$ cat src/rtl/rvc_dmem_arb_5pl_pkg.sv
// ----------------------------------------------------------------------------
// rvc_dmem_arb_5pl_pkg
// Shared types and defaults for the D_MEM core/host arbiter.
// Rev 1.0 - initial release
// ----------------------------------------------------------------------------
`default_nettype none

package rvc_dmem_arb_5pl_pkg;

  // Host-side transaction tracker states
  typedef enum logic [1:0] {
    H_IDLE = 2'd0,
    H_RD   = 2'd1,
    H_ACK  = 2'd2,
    H_RSP  = 2'd3
  } t_host_state;

  localparam int DMEM_ARB_HOST_MAX_WAIT = 8;
  localparam int PERF_CNT_W             = 16;

endpackage

`default_nettype wire

$ cat src/rtl/rvc_dmem_arb_5pl_sat_cnt.sv
// ----------------------------------------------------------------------------
// rvc_dmem_arb_5pl_sat_cnt
// Up-counter with synchronous clear; saturates at MAX_VAL or wraps.
// Rev 1.0 - initial release
// ----------------------------------------------------------------------------
`default_nettype none

module rvc_dmem_arb_5pl_sat_cnt #(
  parameter int               WIDTH    = 4,
  parameter bit               SATURATE = 1'b1,
  parameter logic [WIDTH-1:0] MAX_VAL  = '1
) (
  input  logic             clk,
  input  logic             rst_n,
  input  logic             clr,
  input  logic             inc,
  output logic [WIDTH-1:0] cnt
);

  logic at_max;
  assign at_max = SATURATE && (cnt == MAX_VAL);

  // Count register: clear has priority, then increment unless pinned at max
  always_ff @(posedge clk or negedge rst_n) begin
    if (!rst_n) begin
      cnt <= '0;
    end else if (clr) begin
      cnt <= '0;
    end else if (inc && !at_max) begin
      cnt <= cnt + {{(WIDTH-1){1'b0}}, 1'b1};
    end
  end

endmodule

`default_nettype wire

$ cat src/rtl/rvc_dmem_arb_5pl.sv
// ----------------------------------------------------------------------------
// rvc_dmem_arb_5pl
// Single-port D_MEM arbiter: core has default priority, host is guaranteed
// a slot after HOST_MAX_WAIT pending cycles. Optional performance counters
// are built when RVC_DMEM_ARB_PERF_EN is defined.
// Rev 1.0 - initial release
// ----------------------------------------------------------------------------
`default_nettype none

module rvc_dmem_arb_5pl
  import rvc_dmem_arb_5pl_pkg::*;
#(
  parameter int HOST_MAX_WAIT = DMEM_ARB_HOST_MAX_WAIT,
  parameter int WAIT_CNT_W    = 4
) (
  input  logic        clk,
  input  logic        rst_n,
  // core memory stage
  input  logic        core_req,
  input  logic        core_wr_en,
  input  logic [31:0] core_addr,
  input  logic [31:0] core_wr_data,
  input  logic [3:0]  core_byte_en,
  output logic        core_stall,
  output logic        core_rd_vld,
  output logic [31:0] core_rd_data,
  // host request / response
  input  logic        host_req_vld,
  output logic        host_req_rdy,
  input  logic        host_wr_en,
  input  logic [31:0] host_addr,
  input  logic [31:0] host_wr_data,
  input  logic [3:0]  host_byte_en,
  output logic        host_rsp_vld,
  input  logic        host_rsp_rdy,
  output logic [31:0] host_rsp_data,
  // D_MEM port
  output logic        mem_en,
  output logic        mem_wr_en,
  output logic [31:0] mem_addr,
  output logic [31:0] mem_wr_data,
  output logic [3:0]  mem_byte_en,
  input  logic [31:0] mem_rd_data,
  // performance counters
  output logic [15:0] perf_core_stall_cnt,
  output logic [15:0] perf_host_gnt_cnt
);

  localparam logic [WAIT_CNT_W-1:0] WAIT_LIMIT = WAIT_CNT_W'(HOST_MAX_WAIT - 1);

  t_host_state            state;
  t_host_state            state_nxt;
  logic [WAIT_CNT_W-1:0]  wait_cnt;
  logic                   forced;
  logic                   host_gnt;
  logic                   core_gnt;

  // Grants are masked while reset is asserted so the memory port is idle
  assign forced     = (wait_cnt == WAIT_LIMIT);
  assign host_gnt   = rst_n && host_req_vld && (state == H_IDLE) && (!core_req || forced);
  assign core_gnt   = rst_n && core_req && !host_gnt;
  assign core_stall = core_req && host_gnt;
  assign host_req_rdy = host_gnt;

  // Route the granted requester onto the memory port
  always_comb begin
    mem_en      = 1'b0;
    mem_wr_en   = 1'b0;
    mem_addr    = '0;
    mem_wr_data = '0;
    mem_byte_en = '0;
    if (host_gnt) begin
      mem_en      = 1'b1;
      mem_wr_en   = host_wr_en;
      mem_addr    = host_addr;
      mem_wr_data = host_wr_data;
      mem_byte_en = host_byte_en;
    end else if (core_gnt) begin
      mem_en      = 1'b1;
      mem_wr_en   = core_wr_en;
      mem_addr    = core_addr;
      mem_wr_data = core_wr_data;
      mem_byte_en = core_byte_en;
    end
  end

  // Host starvation counter, cleared when host is served or withdraws
  rvc_dmem_arb_5pl_sat_cnt #(
    .WIDTH    (WAIT_CNT_W),
    .SATURATE (1'b1),
    .MAX_VAL  (WAIT_LIMIT)
  ) u_wait_cnt (
    .clk   (clk),
    .rst_n (rst_n),
    .clr   (host_gnt || !host_req_vld),
    .inc   (host_req_vld && !host_gnt),
    .cnt   (wait_cnt)
  );

  // Core load returns one cycle after its grant (memory has 1-cycle read)
  always_ff @(posedge clk or negedge rst_n) begin
    if (!rst_n) begin
      core_rd_vld <= 1'b0;
    end else begin
      core_rd_vld <= core_gnt && !core_wr_en;
    end
  end

  assign core_rd_data = core_rd_vld ? mem_rd_data : '0;

  // Host FSM state register
  always_ff @(posedge clk or negedge rst_n) begin
    if (!rst_n) begin
      state <= H_IDLE;
    end else begin
      state <= state_nxt;
    end
  end

  // Host FSM next-state logic
  always_comb begin
    state_nxt = state;
    case (state)
      H_IDLE:  if (host_gnt) state_nxt = host_wr_en ? H_ACK : H_RD;
      H_RD:    state_nxt = H_RSP;
      H_ACK:   state_nxt = H_RSP;
      H_RSP:   if (host_rsp_rdy) state_nxt = H_IDLE;
      default: state_nxt = H_IDLE;
    endcase
  end

  // Host FSM outputs
  always_comb begin
    host_rsp_vld = (state == H_RSP);
  end

  // Response data: read word captured in H_RD, zero for write acks
  always_ff @(posedge clk or negedge rst_n) begin
    if (!rst_n) begin
      host_rsp_data <= '0;
    end else if (state == H_RD) begin
      host_rsp_data <= mem_rd_data;
    end else if (state == H_ACK) begin
      host_rsp_data <= '0;
    end
  end

`ifdef RVC_DMEM_ARB_PERF_EN
  // Free-running wrap-around event counters
  rvc_dmem_arb_5pl_sat_cnt #(
    .WIDTH    (PERF_CNT_W),
    .SATURATE (1'b0)
  ) u_perf_stall (
    .clk   (clk),
    .rst_n (rst_n),
    .clr   (1'b0),
    .inc   (core_stall),
    .cnt   (perf_core_stall_cnt)
  );

  rvc_dmem_arb_5pl_sat_cnt #(
    .WIDTH    (PERF_CNT_W),
    .SATURATE (1'b0)
  ) u_perf_gnt (
    .clk   (clk),
    .rst_n (rst_n),
    .clr   (1'b0),
    .inc   (host_gnt),
    .cnt   (perf_host_gnt_cnt)
  );
`else
  assign perf_core_stall_cnt = 16'h0;
  assign perf_host_gnt_cnt   = 16'h0;
`endif

endmodule

`default_nettype wire
$ cat config.mk
export PLATFORM = ihp-sg13g2
export DESIGN_NAME = rvc_dmem_arb_5pl
export DESIGN_NICKNAME = d
export VERILOG_FILES = /design/src/rtl/rvc_dmem_arb_5pl_pkg.sv /design/src/rtl/rvc_dmem_arb_5pl_sat_cnt.sv /design/src/rtl/rvc_dmem_arb_5pl.sv
export SDC_FILE = /design/constraint.sdc
export NUM_CORES = 1
export LEC_CHECK = 0
export CORE_MARGIN = 35
export CORE_UTILIZATION = 54
export DETAILED_ROUTE_END_ITERATION = 12
export DONT_BUFFER_PORTS = 1
export PLACE_DENSITY = 0.81
export SYNTH_ARGS = -nofsm -noshare
export SYNTH_HDL_FRONTEND = slang
export SYNTH_SLANG_ARGS = --single-unit
export TNS_END_PERCENT = 1
$ cat constraint.sdc
create_clock -name clk -period 0.9 [get_ports clk]
set_input_delay 0.045 -clock clk [delete_from_list [all_inputs] [get_ports clk]]
set_output_delay 0.045 -clock clk [all_outputs]
set_load 0.01 [all_outputs]
Word-level counts from Yosys, hierarchy flattened. Cells that the tools add are included.

Flip-flop bits (word level): 39. Input bits: 175. Output and inout bits: 170. Logic and storage cells: 51.

Add/sub/neg operators: 1. Equality and inequality tests: 6. Multiplexer cells: 19. Reduce and logical (&&, ||, !) cells: 21.

Operators with widths (number): 2-to-1 mux 32 bit (7); 2-to-1 mux 4 bit (4); logical AND 1 bit (9); 2-to-1 mux 2 bit (3); case mux 2 bit (3 select lines) (1); zero test 1 bit (5); adder 4 x 1 -> 4 bit (second input constant) (1); == test 2 bit (second input constant) (2); == test 4 x 3 -> 1 bit (second input constant) (1); 2-to-1 mux 1 bit (4); nonzero test 2 bit (2); == test 2 x 1 -> 1 bit (second input constant) (1); zero test 2 bit (1); logical OR 1 bit (2); != test 2 x 1 -> 1 bit (second input constant) (1); != test 2 bit (second input constant) (1); AND reduction 2 bit (1); OR reduction 2 bit (1).

Depth between registers and ports, before layout. Gate-level depths: netlist (run 1).

Depth after elaboration: 8. Mapped depth: 7. Mapped depth without buffers: 5.

By module. Synthesis (run 1) repeated with hierarchy kept, for this count alone.

Cells, all modules: 406. Area total of the unflattened synthesis: 6120.6 µm².

Modules (own cells, without submodules): rvc_dmem_arb_5pl (times used 1, cells each 388, area each 5786.7 µm², seq. area each 1714.6 µm²); rvc_dmem_arb_5pl_sat_cnt (times used 1, cells each 18, area each 333.8 µm², seq. area each 196.0 µm²).

Least setup slack after synthesis (run 1). Ideal clock, no wire load.

Path type: register to output. Start: reg state[1]. End: out mem_addr[0]. Arrival time: 0.890 ns. Required time: 0.855 ns. Slack: -0.035 ns. Stages on the path, launching flop included: 8. Path buffers: 3. Path through: dfrbpq_1 buf_8 nor2_2 nand2_2 nand2b_2 buf_16 buf_16 mux2_1.

Longest elaborated chain between the ends: 7.

Ends and longest elaborated chain: from (decl) (RTL line rvc_dmem_arb_5pl.sv:51) `t_host_state state;`; from (signal assigned) (RTL line rvc_dmem_arb_5pl.sv:116) `state <= state_nxt;`; zero test 2 bit (*) (RTL line rvc_dmem_arb_5pl.sv:60) `assign host_gnt = rst_n && host_req_vld && (state == H_IDLE) && (!core_req || forced);`; logical AND 1 bit (*) (2 in a row) (RTL line rvc_dmem_arb_5pl.sv:60); zero test 1 bit (RTL line rvc_dmem_arb_5pl.sv:61) `assign core_gnt = rst_n && core_req && !host_gnt;`; logical AND 1 bit (RTL line rvc_dmem_arb_5pl.sv:61); 2-to-1 mux 32 bit (RTL line rvc_dmem_arb_5pl.sv:78) `end else if (core_gnt) begin`; 2-to-1 mux 32 bit (*) (RTL line rvc_dmem_arb_5pl.sv:72) `if (host_gnt) begin`; to (decl) (RTL line rvc_dmem_arb_5pl.sv:40) `output logic [31:0] mem_addr,`.

Every way passes the cells marked *; elsewhere a longest branch is shown, timed or not.

Final worst setup path (run 1).
Start: reg u_wait_cnt.cnt[0]. End: out mem_wr_data[9].

Longest elaborated chain between the ends: 7.

Ends and longest elaborated chain: from (decl) (RTL line rvc_dmem_arb_5pl_sat_cnt.sv:17) `output logic [WIDTH-1:0] cnt`; from (signal assigned) (RTL line rvc_dmem_arb_5pl_sat_cnt.sv:30) `cnt <= cnt + {{(WIDTH-1){1'b0}}, 1'b1};`; == test 4 x 3 -> 1 bit (*) (RTL line rvc_dmem_arb_5pl.sv:59) `assign forced = (wait_cnt == WAIT_LIMIT);`; logical OR 1 bit (*) (RTL line rvc_dmem_arb_5pl.sv:60); logical AND 1 bit (*) (RTL line rvc_dmem_arb_5pl.sv:60); zero test 1 bit (RTL line rvc_dmem_arb_5pl.sv:61); logical AND 1 bit (RTL line rvc_dmem_arb_5pl.sv:61); 2-to-1 mux 32 bit (RTL line rvc_dmem_arb_5pl.sv:78); 2-to-1 mux 32 bit (*) (RTL line rvc_dmem_arb_5pl.sv:72); to (decl) (RTL line rvc_dmem_arb_5pl.sv:41) `output logic [31:0] mem_wr_data,`.

Marks and branches as above.

==> results of run 1 <==
cells in the final DEF, fill, tap and decap left out:
cell,instances
and4_1,1
buf_16,10
a21oi_2,2
a21oi_1,33
nand3_1,4
buf_2,21
nand2_2,2
dlygate4sd3_1,37
and2_2,1
nand3b_1,1
tielo,32
a22oi_1,3
o21ai_1,33
inv_1,5
nand2b_1,1
nand2b_2,1
nor2_2,2
dfrbpq_1,39
buf_4,19
mux2_2,56
nor2b_1,33
nand2_1,35
nor3_2,1
nor3_1,2
buf_1,35
and2_1,103
buf_8,13
nor2_1,2
mux2_1,13
sequential cells by signal (all words and copies together), names as in the netlist:
signal,cells
u_wait_cnt.cnt,4
host_rsp_data,32
core_rd_vld,1
state,2
cell families (layout without fill, tap and decap cells):
kind of cell,count (synthesis),count (layout),share of synthesized area [%]
multiplexers,69,69,19.8
buffers and inverters,72,140,13.3
flip-flops,39,39,30.2
AND/OR/NAND/NOR,189,189,26.3
AO/OA/AOI/OAI,71,71,10.3
other,1,32,0.115
stage by stage:
stage          TNS [ps]  setup WS, ps  total power (W)
2_1_floorplan     -1360         -20.1          0.00493
3_3_place_gp      -2600         -69.7          0.00564
3_5_place_dp      -6160          -159          0.00574
4_1_cts          -25270          -343          0.00688
5_1_grt          -34640          -444          0.00751
6_report         -26360          -376          0.00712
worst max-delay path by stage:
stage                 startpoint               to
2_1_floorplan           state[1]      mem_addr[0]
3_3_place_gp   u_wait_cnt.cnt[3]  mem_wr_data[13]
3_5_place_dp   u_wait_cnt.cnt[3]  mem_wr_data[14]
4_1_cts        u_wait_cnt.cnt[3]      mem_addr[4]
5_1_grt        u_wait_cnt.cnt[3]   mem_byte_en[3]
6_report       u_wait_cnt.cnt[0]   mem_wr_data[9]
power by group through the flow:
stage / logic, W / clock network [W] / registers, W
after floorplan: 0.00151 / 0 / 0.00342
after global placement: 0.00205 / 0 / 0.00359
after detailed placement: 0.00212 / 0 / 0.00362
after CTS: 0.00253 / 0.000770 / 0.00359
after global routing: 0.00303 / 0.000844 / 0.00364
final: 0.00278 / 0.000760 / 0.00358
routing by layer:
metal   up-vias  track usage (%)
Metal5        -                0
Metal4        0            0.153
Metal3      120             18.0
Metal2     1625             24.8
Metal1     1625                -
critical path, cell delays in order, from the launching register on:
cell and delay (ps):
dfrbpq_1 200, nand2_2 80, o21ai_1 170, nand2b_2 90, buf_8 120, buf_16 80, buf_8 80, mux2_1 190
cell type report:
cell class                 instances  area share (%)
tie                               32            2.92
clock inverter                     1          0.0685
sequential                        39            24.0
inverter                           4           0.274
clock buffer                       9            1.64
multi-input combinational        329            46.5
timing repair buffer             126            24.6
repair_timing:
item,CTS,global route
setup buffers,15,0
endpoints found under the hold margin,75,41
gates resized for setup,65,43
pin swaps,4,5
gates cloned,0,0
setup endpoints to repair,113,130
hold buffers,35,3
==> results.py, run 1 <==
metrics = {
    "power_and_ir_drop": {
        "p_per_area_mw_per_mm2": 896,
        "seqPwrFrac_pct": 50.3,
        "internal_power_w": 0.00497,
        "leakage_nw": 273,
        "power_switching_w": 0.00215,
        "p_sw_share_pct": 30.2,
        "pwr-share-comb_pct": 39.0,
        "vdd_drop_max_mv": 18.4,
        "p_clk_share_pct": 10.7,
    },
    "global_routing": {
        "grt_pass1_wl_um": 34300,
        "grtUsageTotal_pct": 10.6,
        "antenna_found_initial": 0,
        "overflow": 0,
        "grt_start_max_net_pins": 44,
        "first_global_vias": 3400,
    },
    "clock_network": {
        "clk_pin_slew_ps": 40,
        "clk_latency_ps": 220,
        "clockBufferDepth": 2,
        "cts_buffers": 9,
        "cts_max_level": 3,
        "cts.sinks": 39,
        "root_buffer": "buf_4",
        "cts_tree": "done",
    },
    "drt": {
        "wl_metal4_um": 622,
        "num_vias": 3370,
        "drt_iter0_drc": 268,
        "drcViolationCount": 0,
        "dr_wl_metal3_um": 13100,
        "first_pass_iters": 4,
        "avgViaCountPerCell": 6.24,
        "drt-total-wl_um": 26900,
        "wl_per_cell_um": 49.9,
        "metal2Wirelength_um": 13200,
        "topRoutingLayerUsed": "Metal4",
        "ant_nets": 0,
    },
    "worst_setup_path": {
        "rr_endpoint": "u_wait_cnt.cnt[1]",
        "r2r_slack_ps": -310,
        "path_max_fanout": 7,
        "r2r_cells": 13,
        "setup.worst_path.end_class": "primary output",
        "path_class": "flop to primary output",
        "r2r_start": "u_wait_cnt.cnt[3]",
        "start_kind": "flop",
        "required_ps": 850,
        "crit_arrival_ps": 1230,
    },
    "logic_synthesis": {
        "yosysWarnings": 1,
        "synthDistinctLibCells": 23,
        "synthCells": 441,
        "synth_area_mm2": 0.00632,
        "synth.largest_area_cell": "dfrbpq_1",
        "synth_top_area_share_pct": 30.2,
        "seq_area_frac_synth_pct": 30.2,
        "ys.flop_type": "dfrbpq_1",
        "synth_area_leaders": "dfrbpq_1, mux2_1, and2_1",
        "ys_ff_latch": 39,
        "synth_commonest_cells": "and2_1, mux2_1, buf_1, dfrbpq_1, nand2_1",
        "syn_area_per_cell_um2": 14.3,
        "synthMostInstantiatedCell": "and2_1",
    },
    "sta": {
        "finClkSkew_ps": 5.34,
        "slew_viol_final": 0,
        "worstMarginPinSlew_ps": 193,
        "worst_hold_slack_ps": 11.8,
        "drv_fanout": 1,
        "rsz0062_at_grt": "yes",
        "worst_slack_ps": -376,
        "hold_viol": 0,
        "maxSlewHeadroom_pct": 92.3,
        "finalCriticalPeriod_ps": 1280,
        "finalSetupViolations": 96,
        "fmax_ghz": 0.784,
        "fin_crit_sh_pct": 142,
    },
    "final_layout": {
        "diodes": 0,
        "synthToLayoutAreaGrowth_pct": 25.7,
        "n_fill_cell": 454,
        "seq_area_mm2": 0.00191,
        "nets": 716,
        "fin_area_mm2": 0.00795,
        "drive_gt1_share_pct": 23.7,
        "fin_util_pct": 72.1,
        "multi_input_area_mm2": 0.00369,
        "stdcell_count": 540,
    },
    "floorplan": {
        "num_rows": 27,
        "core_mm2": 0.0110,
        "tap_cells": 0,
        "die_x_um": 178,
        "die_h_um": 178,
        "die_area_mm2": 0.0318,
        "initial_core_util_pct": 57.4,
        "ios": 345,
    },
    "placed_design": {
        "dp_hpwl_um": 22300,
        "dpl_cell_area_mm2": 0.00656,
        "routabilityCongestion": 0.749,
        "dp_cells": 478,
        "port-buffer-count": 0,
    },
    "hold_path": {
        "worstHoldStart": "mem_rd_data[31]",
        "worstHoldPathCells": 2,
        "hold_path.class": "primary input to flop",
        "holdPathEnd": "host_rsp_data[31]",
    },
    "run_status": {
        "violations": "max-fanout violations, negative setup slack",
        "outcome": "finished with violations",
    },
    "job": {
        "maxCapViolCount": 0,
    },
}
(Power assumes the default switching activity.)
==> inputs of run 2 (changes only) <==
CORE_UTILIZATION = 46   (was 54)
PLACE_DENSITY = 0.72   (was 0.81)
==> results.py, run 2 (synthesis gave the netlist of run 1 again) <==
metrics = {
    "run_status": {
        "outcome": "finished with violations",
        "violations": "max-fanout violations, negative setup slack",
    },
    "clock_network": {
        "clockBufferDepth": 2,
        "root_buffer": "buf_4",
        "cts_tree": "done",
        "clk_pin_slew_ps": 40,
        "cts.sinks": 39,
        "cts_max_level": 3,
        "clk_latency_ps": 230,
        "cts_buffers": 9,
    },
    "sta": {
        "worst_slack_ps": -332,
        "finalSetupViolations": 74,
        "fmax_ghz": 0.811,
        "slew_viol_final": 0,
        "fin_crit_sh_pct": 137,
        "maxSlewHeadroom_pct": 93.1,
        "worstMarginPinSlew_ps": 172,
        "hold_viol": 0,
        "drv_fanout": 1,
        "finClkSkew_ps": 5.73,
        "finalCriticalPeriod_ps": 1230,
        "rsz0062_at_grt": "yes",
        "fin_tns_setup_ps": -20420,
    },
    "global_routing": {
        "grtUsageTotal_pct": 9.18,
        "first_global_vias": 3237,
        "overflow": 0,
        "antenna_found_initial": 0,
        "grt_start_max_net_pins": 44,
        "grt_pass1_wl_um": 33400,
    },
    "power_and_ir_drop": {
        "leakage_nw": 430,
        "p_per_area_mw_per_mm2": 891,
        "vdd_drop_max_mv": 14.8,
    },
    "worst_setup_path": {
        "crit_arrival_ps": 1190,
        "path_max_fanout": 7,
        "setup.worst_path.end_class": "primary output",
        "path_class": "flop to primary output",
        "start_kind": "flop",
        "required_ps": 850,
    },
    "final_layout": {
        "layout_common_cells": "and2_1, mux2_2, dlygate4sd3_1",
        "nets": 696,
        "diodes": 0,
        "final_common_cell": "and2_1",
        "stdcell_count": 520,
        "max_flop_register": "host_rsp_data",
        "largest_reg_flops": 32,
        "synthToLayoutAreaGrowth_pct": 18.7,
        "drive_gt1_share_pct": 23.3,
        "largestRegisters": "host_rsp_data: 32 flops, u_wait_cnt.cnt: 4 flops, state: 2 flops",
    },
    "placed_design": {
        "dp_cells": 469,
        "routabilityCongestion": 0.728,
        "port-buffer-count": 0,
        "dp_hpwl_um": 22000,
    },
    "floorplan": {
        "die_h_um": 187,
        "core_mm2": 0.0133,
        "die_x_um": 187,
        "initial_core_util_pct": 47.6,
        "tap_cells": 0,
        "die_area_mm2": 0.0351,
        "ios": 345,
        "num_rows": 30,
    },
    "drt": {
        "wl_per_cell_um": 49.9,
        "metal2Wirelength_um": 12800,
        "topRoutingLayerUsed": "Metal4",
        "first_pass_iters": 4,
        "dr_wl_metal3_um": 12700,
        "drt-total-wl_um": 26000,
        "num_vias": 3190,
        "avgViaCountPerCell": 6.13,
        "drcViolationCount": 0,
        "ant_nets": 0,
        "drt_iter0_drc": 210,
        "wl_metal4_um": 462,
    },
    "hold_path": {
        "hold_path.class": "primary input to asynchronous set/reset pin",
    },
    "job": {
        "maxCapViolCount": 0,
    },
}
==> run 2: critical path: stages, from the launching register on <==
cell and delay, ps:
dfrbpq_1 180, nand2b_1 90, o21ai_1 140, nand2b_2 110, buf_4 120, buf_2 130
mux2_2 190
==> run 2: power by group <==
| part | switching [W] | internal [W] |
|---|---|---|
| combinational | 0.00120 | 0.00114 |
| sequential | 0.000455 | 0.00312 |
| clock | 0.000400 | 0.000370 |
==> run 2: metal layers <==
| metal | global-route usage, % | vias up |
|---|---|---|
| Metal1 | - | 1579 |
| Metal3 | 15.9 | 76 |
| Metal4 | 0.268 | 0 |
| Metal5 | 0 | - |
| Metal2 | 21.0 | 1535 |
==> run 2: per-stage QoR <==
stage	utilization (%)	instance area, µm²	setup WS [ps]	total power [W]	hold slack, ps
finish	56.5	7510	-332	0.00669	27.4
global route	56.5	7510	-427	0.00706	4.60
CTS	55.3	7340	-345	0.00660	-68.0
detailed placement	48.0	6380	-230	0.00555	124
global placement	48.0	6380	-183	0.00548	122
floorplan	-	6550	-20.1	0.00493	104
==> run 2: repair_timing <==
action                                  CTS  global route
hold buffers                             38             1
hold endpoints to repair                 78            39
pin swaps                                 3             8
resized for setup                        63            41
setup buffers                             2             0
endpoints found under the setup margin  123           118
==> run 2: area by class of cell <==
type	count	area (µm²)
timing repair buffer	106	1510
fill	676	5770
inverter	4	21.8
clock buffer	9	131
clock inverter	1	5.44
tie	32	232
multi-input combinational	329	3700
sequential	39	1910
==> run 2: worst paths after layout <==
| check | slack [ps] | endpoint | startpoint | cells after the start |
|---|---|---|---|---|
| hold / removal | 30 | core_rd_vld | rst_n | 1 |
| setup / recovery | -330 | mem_wr_data[4] | u_wait_cnt.cnt[3] | 6 |
| min in group clk | 60 | u_wait_cnt.cnt[3] | rst_n | 2 |
| hold reg to reg | 340 | host_rsp_data[19] | host_rsp_data[19] | 2 |
| max in group asynchronous | 830 | host_rsp_data[20] | rst_n | 1 |
| setup reg to reg | -40 | core_rd_vld | u_wait_cnt.cnt[3] | 7 |
==> inputs of run 3 (changes only) <==
==> constraint.sdc (replaced) <==
create_clock -name clk -period 0.9 [get_ports clk]
set_input_delay 0 -clock clk [delete_from_list [all_inputs] [get_ports clk]]
set_output_delay 0 -clock clk [all_outputs]
set_load 0.01 [all_outputs]
==> results.py, run 3 (synthesis gave the netlist of run 1 again) <==
metrics = {
    "run_status": {
        "outcome": "finished with violations",
        "violations": "max-fanout violations, negative setup slack",
    },
    "floorplan": {
        "die_area_mm2": 0.0351,
        "ios": 345,
        "tap_cells": 0,
        "num_rows": 30,
        "die_x_um": 187,
        "core_mm2": 0.0133,
        "initial_core_util_pct": 47.6,
        "die_h_um": 187,
    },
    "worst_setup_path": {
        "r2r_start": "u_wait_cnt.cnt[3]",
        "crit_start": "u_wait_cnt.cnt[3]",
        "crit_arrival_ps": 1240,
        "crit_end": "mem_addr[18]",
        "start_kind": "flop",
        "cp_slowest_cell": "dfrbpq_1",
        "r2r_cells": 11,
        "required_ps": 900,
        "path_cells": "nand2b_1 > o21ai_1 > nand2b_2 > buf_8 > buf_16 > buf_16 > buf_16 > mux2_1",
        "r2r_slack_ps": -330,
        "rr_endpoint": "state[0]",
        "setup.worst_path.end_class": "primary output",
        "crit_path_frequent_cell": "buf_16",
        "slowest_delay_ps": 180,
        "path_max_fanout": 8,
        "path_class": "flop to primary output",
    },
    "sta": {
        "hold_viol": 0,
        "finClkSkew_ps": 4.04,
        "finalCriticalPeriod_ps": 1240,
        "rsz0062_at_grt": "yes",
        "worstMarginPinSlew_ps": 154,
        "worst_slack_ps": -340,
        "finalSetupViolations": 84,
        "worst_hold_slack_ps": 6.22,
        "drv_fanout": 1,
        "slew_viol_final": 0,
        "fin_crit_sh_pct": 138,
        "fmax_ghz": 0.806,
        "maxSlewHeadroom_pct": 93.8,
    },
    "drt": {
        "drt-total-wl_um": 25700,
        "first_pass_iters": 4,
        "ant_nets": 0,
        "num_vias": 3184,
        "wl_per_cell_um": 48.3,
        "drcViolationCount": 0,
        "drt_iter0_drc": 182,
        "avgViaCountPerCell": 6.00,
    },
    "job": {
        "maxCapViolCount": 0,
    },
    "placed_design": {
        "port-buffer-count": 0,
        "dp_hpwl_um": 21900,
        "preCtsSetupSlack_ps": -146,
        "routabilityCongestion": 0.720,
        "dp_cells": 471,
    },
    "power_and_ir_drop": {
        "p_per_area_mw_per_mm2": 880,
        "leakage_nw": 421,
        "vdd_drop_max_mv": 27.7,
    },
    "final_layout": {
        "max_flop_register": "host_rsp_data",
        "nets": 707,
        "n_fill_cell": 691,
        "diodes": 0,
        "drive_gt1_share_pct": 21.7,
        "final_common_cell": "and2_1",
        "largest_reg_flops": 32,
        "layout_common_cells": "and2_1, mux2_2, dfrbpq_1, dlygate4sd3_1",
        "largestRegisters": "host_rsp_data: 32 flops, u_wait_cnt.cnt: 4 flops, state: 2 flops",
        "synthToLayoutAreaGrowth_pct": 19.9,
        "stdcell_count": 531,
    },
    "global_routing": {
        "antenna_found_initial": 0,
        "grt_pass1_wl_um": 33500,
        "first_global_vias": 3235,
        "overflow": 0,
        "grt_start_max_net_pins": 44,
        "grtUsageTotal_pct": 9.13,
    },
    "clock_network": {
        "cts_buffers": 9,
        "clk_pin_slew_ps": 40,
        "cts_tree": "done",
        "clockBufferDepth": 2,
        "cts.sinks": 39,
        "root_buffer": "buf_4",
        "clk_latency_ps": 230,
        "cts_max_level": 3,
    },
    "hold_path": {
        "hold_path.class": "primary input to flop",
    },
}
## run 3: power breakdown
part           internal [W]  switching [W]
sequential          0.00312       0.000438
combinational       0.00115        0.00120
clock              0.000370       0.000406
## run 3: worst max-delay path, delay by kind of cell (launching register included)
kind                   cells  cell delay (ps)
AO/OA/AOI/OAI              1              140
buffers and inverters      4              320
flip-flops                 1              180
multiplexers               1              170
AND/OR/NAND/NOR            2              200
## run 3: layout make-up
class	instances	area, µm²	area share (%)
Clock buffer	9	131	1.72
Sequential cell	39	1910	25.2
Multi-Input combinational cell	329	3680	48.6
Timing Repair Buffer	117	1600	21.1
Inverter	4	21.8	0.287
Clock inverter	1	5.44	0.0718
Tie cell	32	232	3.06
## run 3: routing by layer
metal | global-route usage, % | vias up | wire [µm]
Metal1 | - | 1599 | -
Metal2 | 20.2 | 1523 | 12200
Metal3 | 16.6 | 62 | 13100
Metal4 | 0.134 | 0 | 395
Metal5 | 0 | - | 0
## run 3: stage by stage
stage / util [%] / TNS (ps) / area (µm²) / power [W]
after floorplan: - / 0 / 6550 / 0.00493
after global placement: 48.4 / -5420 / 6430 / 0.00548
after detailed placement: 48.5 / -7580 / 6440 / 0.00555
after CTS: 55.4 / -21600 / 7360 / 0.00653
after global routing: 57.1 / -29540 / 7580 / 0.00705
final: 57.1 / -20280 / 7580 / 0.00667
## run 3: timing repair
| item | CTS | global route |
|---|---|---|
| setup buffers | 9 | 2 |
| hold buffers | 38 | 2 |
| endpoints found under the setup margin | 114 | 122 |
| pin swaps | 4 | 3 |
| endpoints found under the hold margin | 78 | 39 |
| resized for setup | 44 | 53 |
## run 3: worst min-delay path by stage
| stage | to | cells past startpoint | slack, ps | startpoint |
|---|---|---|---|---|
| floorplan | core_rd_vld | 1 | 60 | core_wr_en |
| global placement | core_rd_vld | 1 | 60 | core_wr_en |
| detailed placement | core_rd_vld | 1 | 70 | core_wr_en |
| CTS | host_rsp_data[1] | 0 | -110 | rst_n |
| global route | u_wait_cnt.cnt[3] | 2 | 3 | rst_n |
| finish | u_wait_cnt.cnt[3] | 2 | 6 | rst_n |
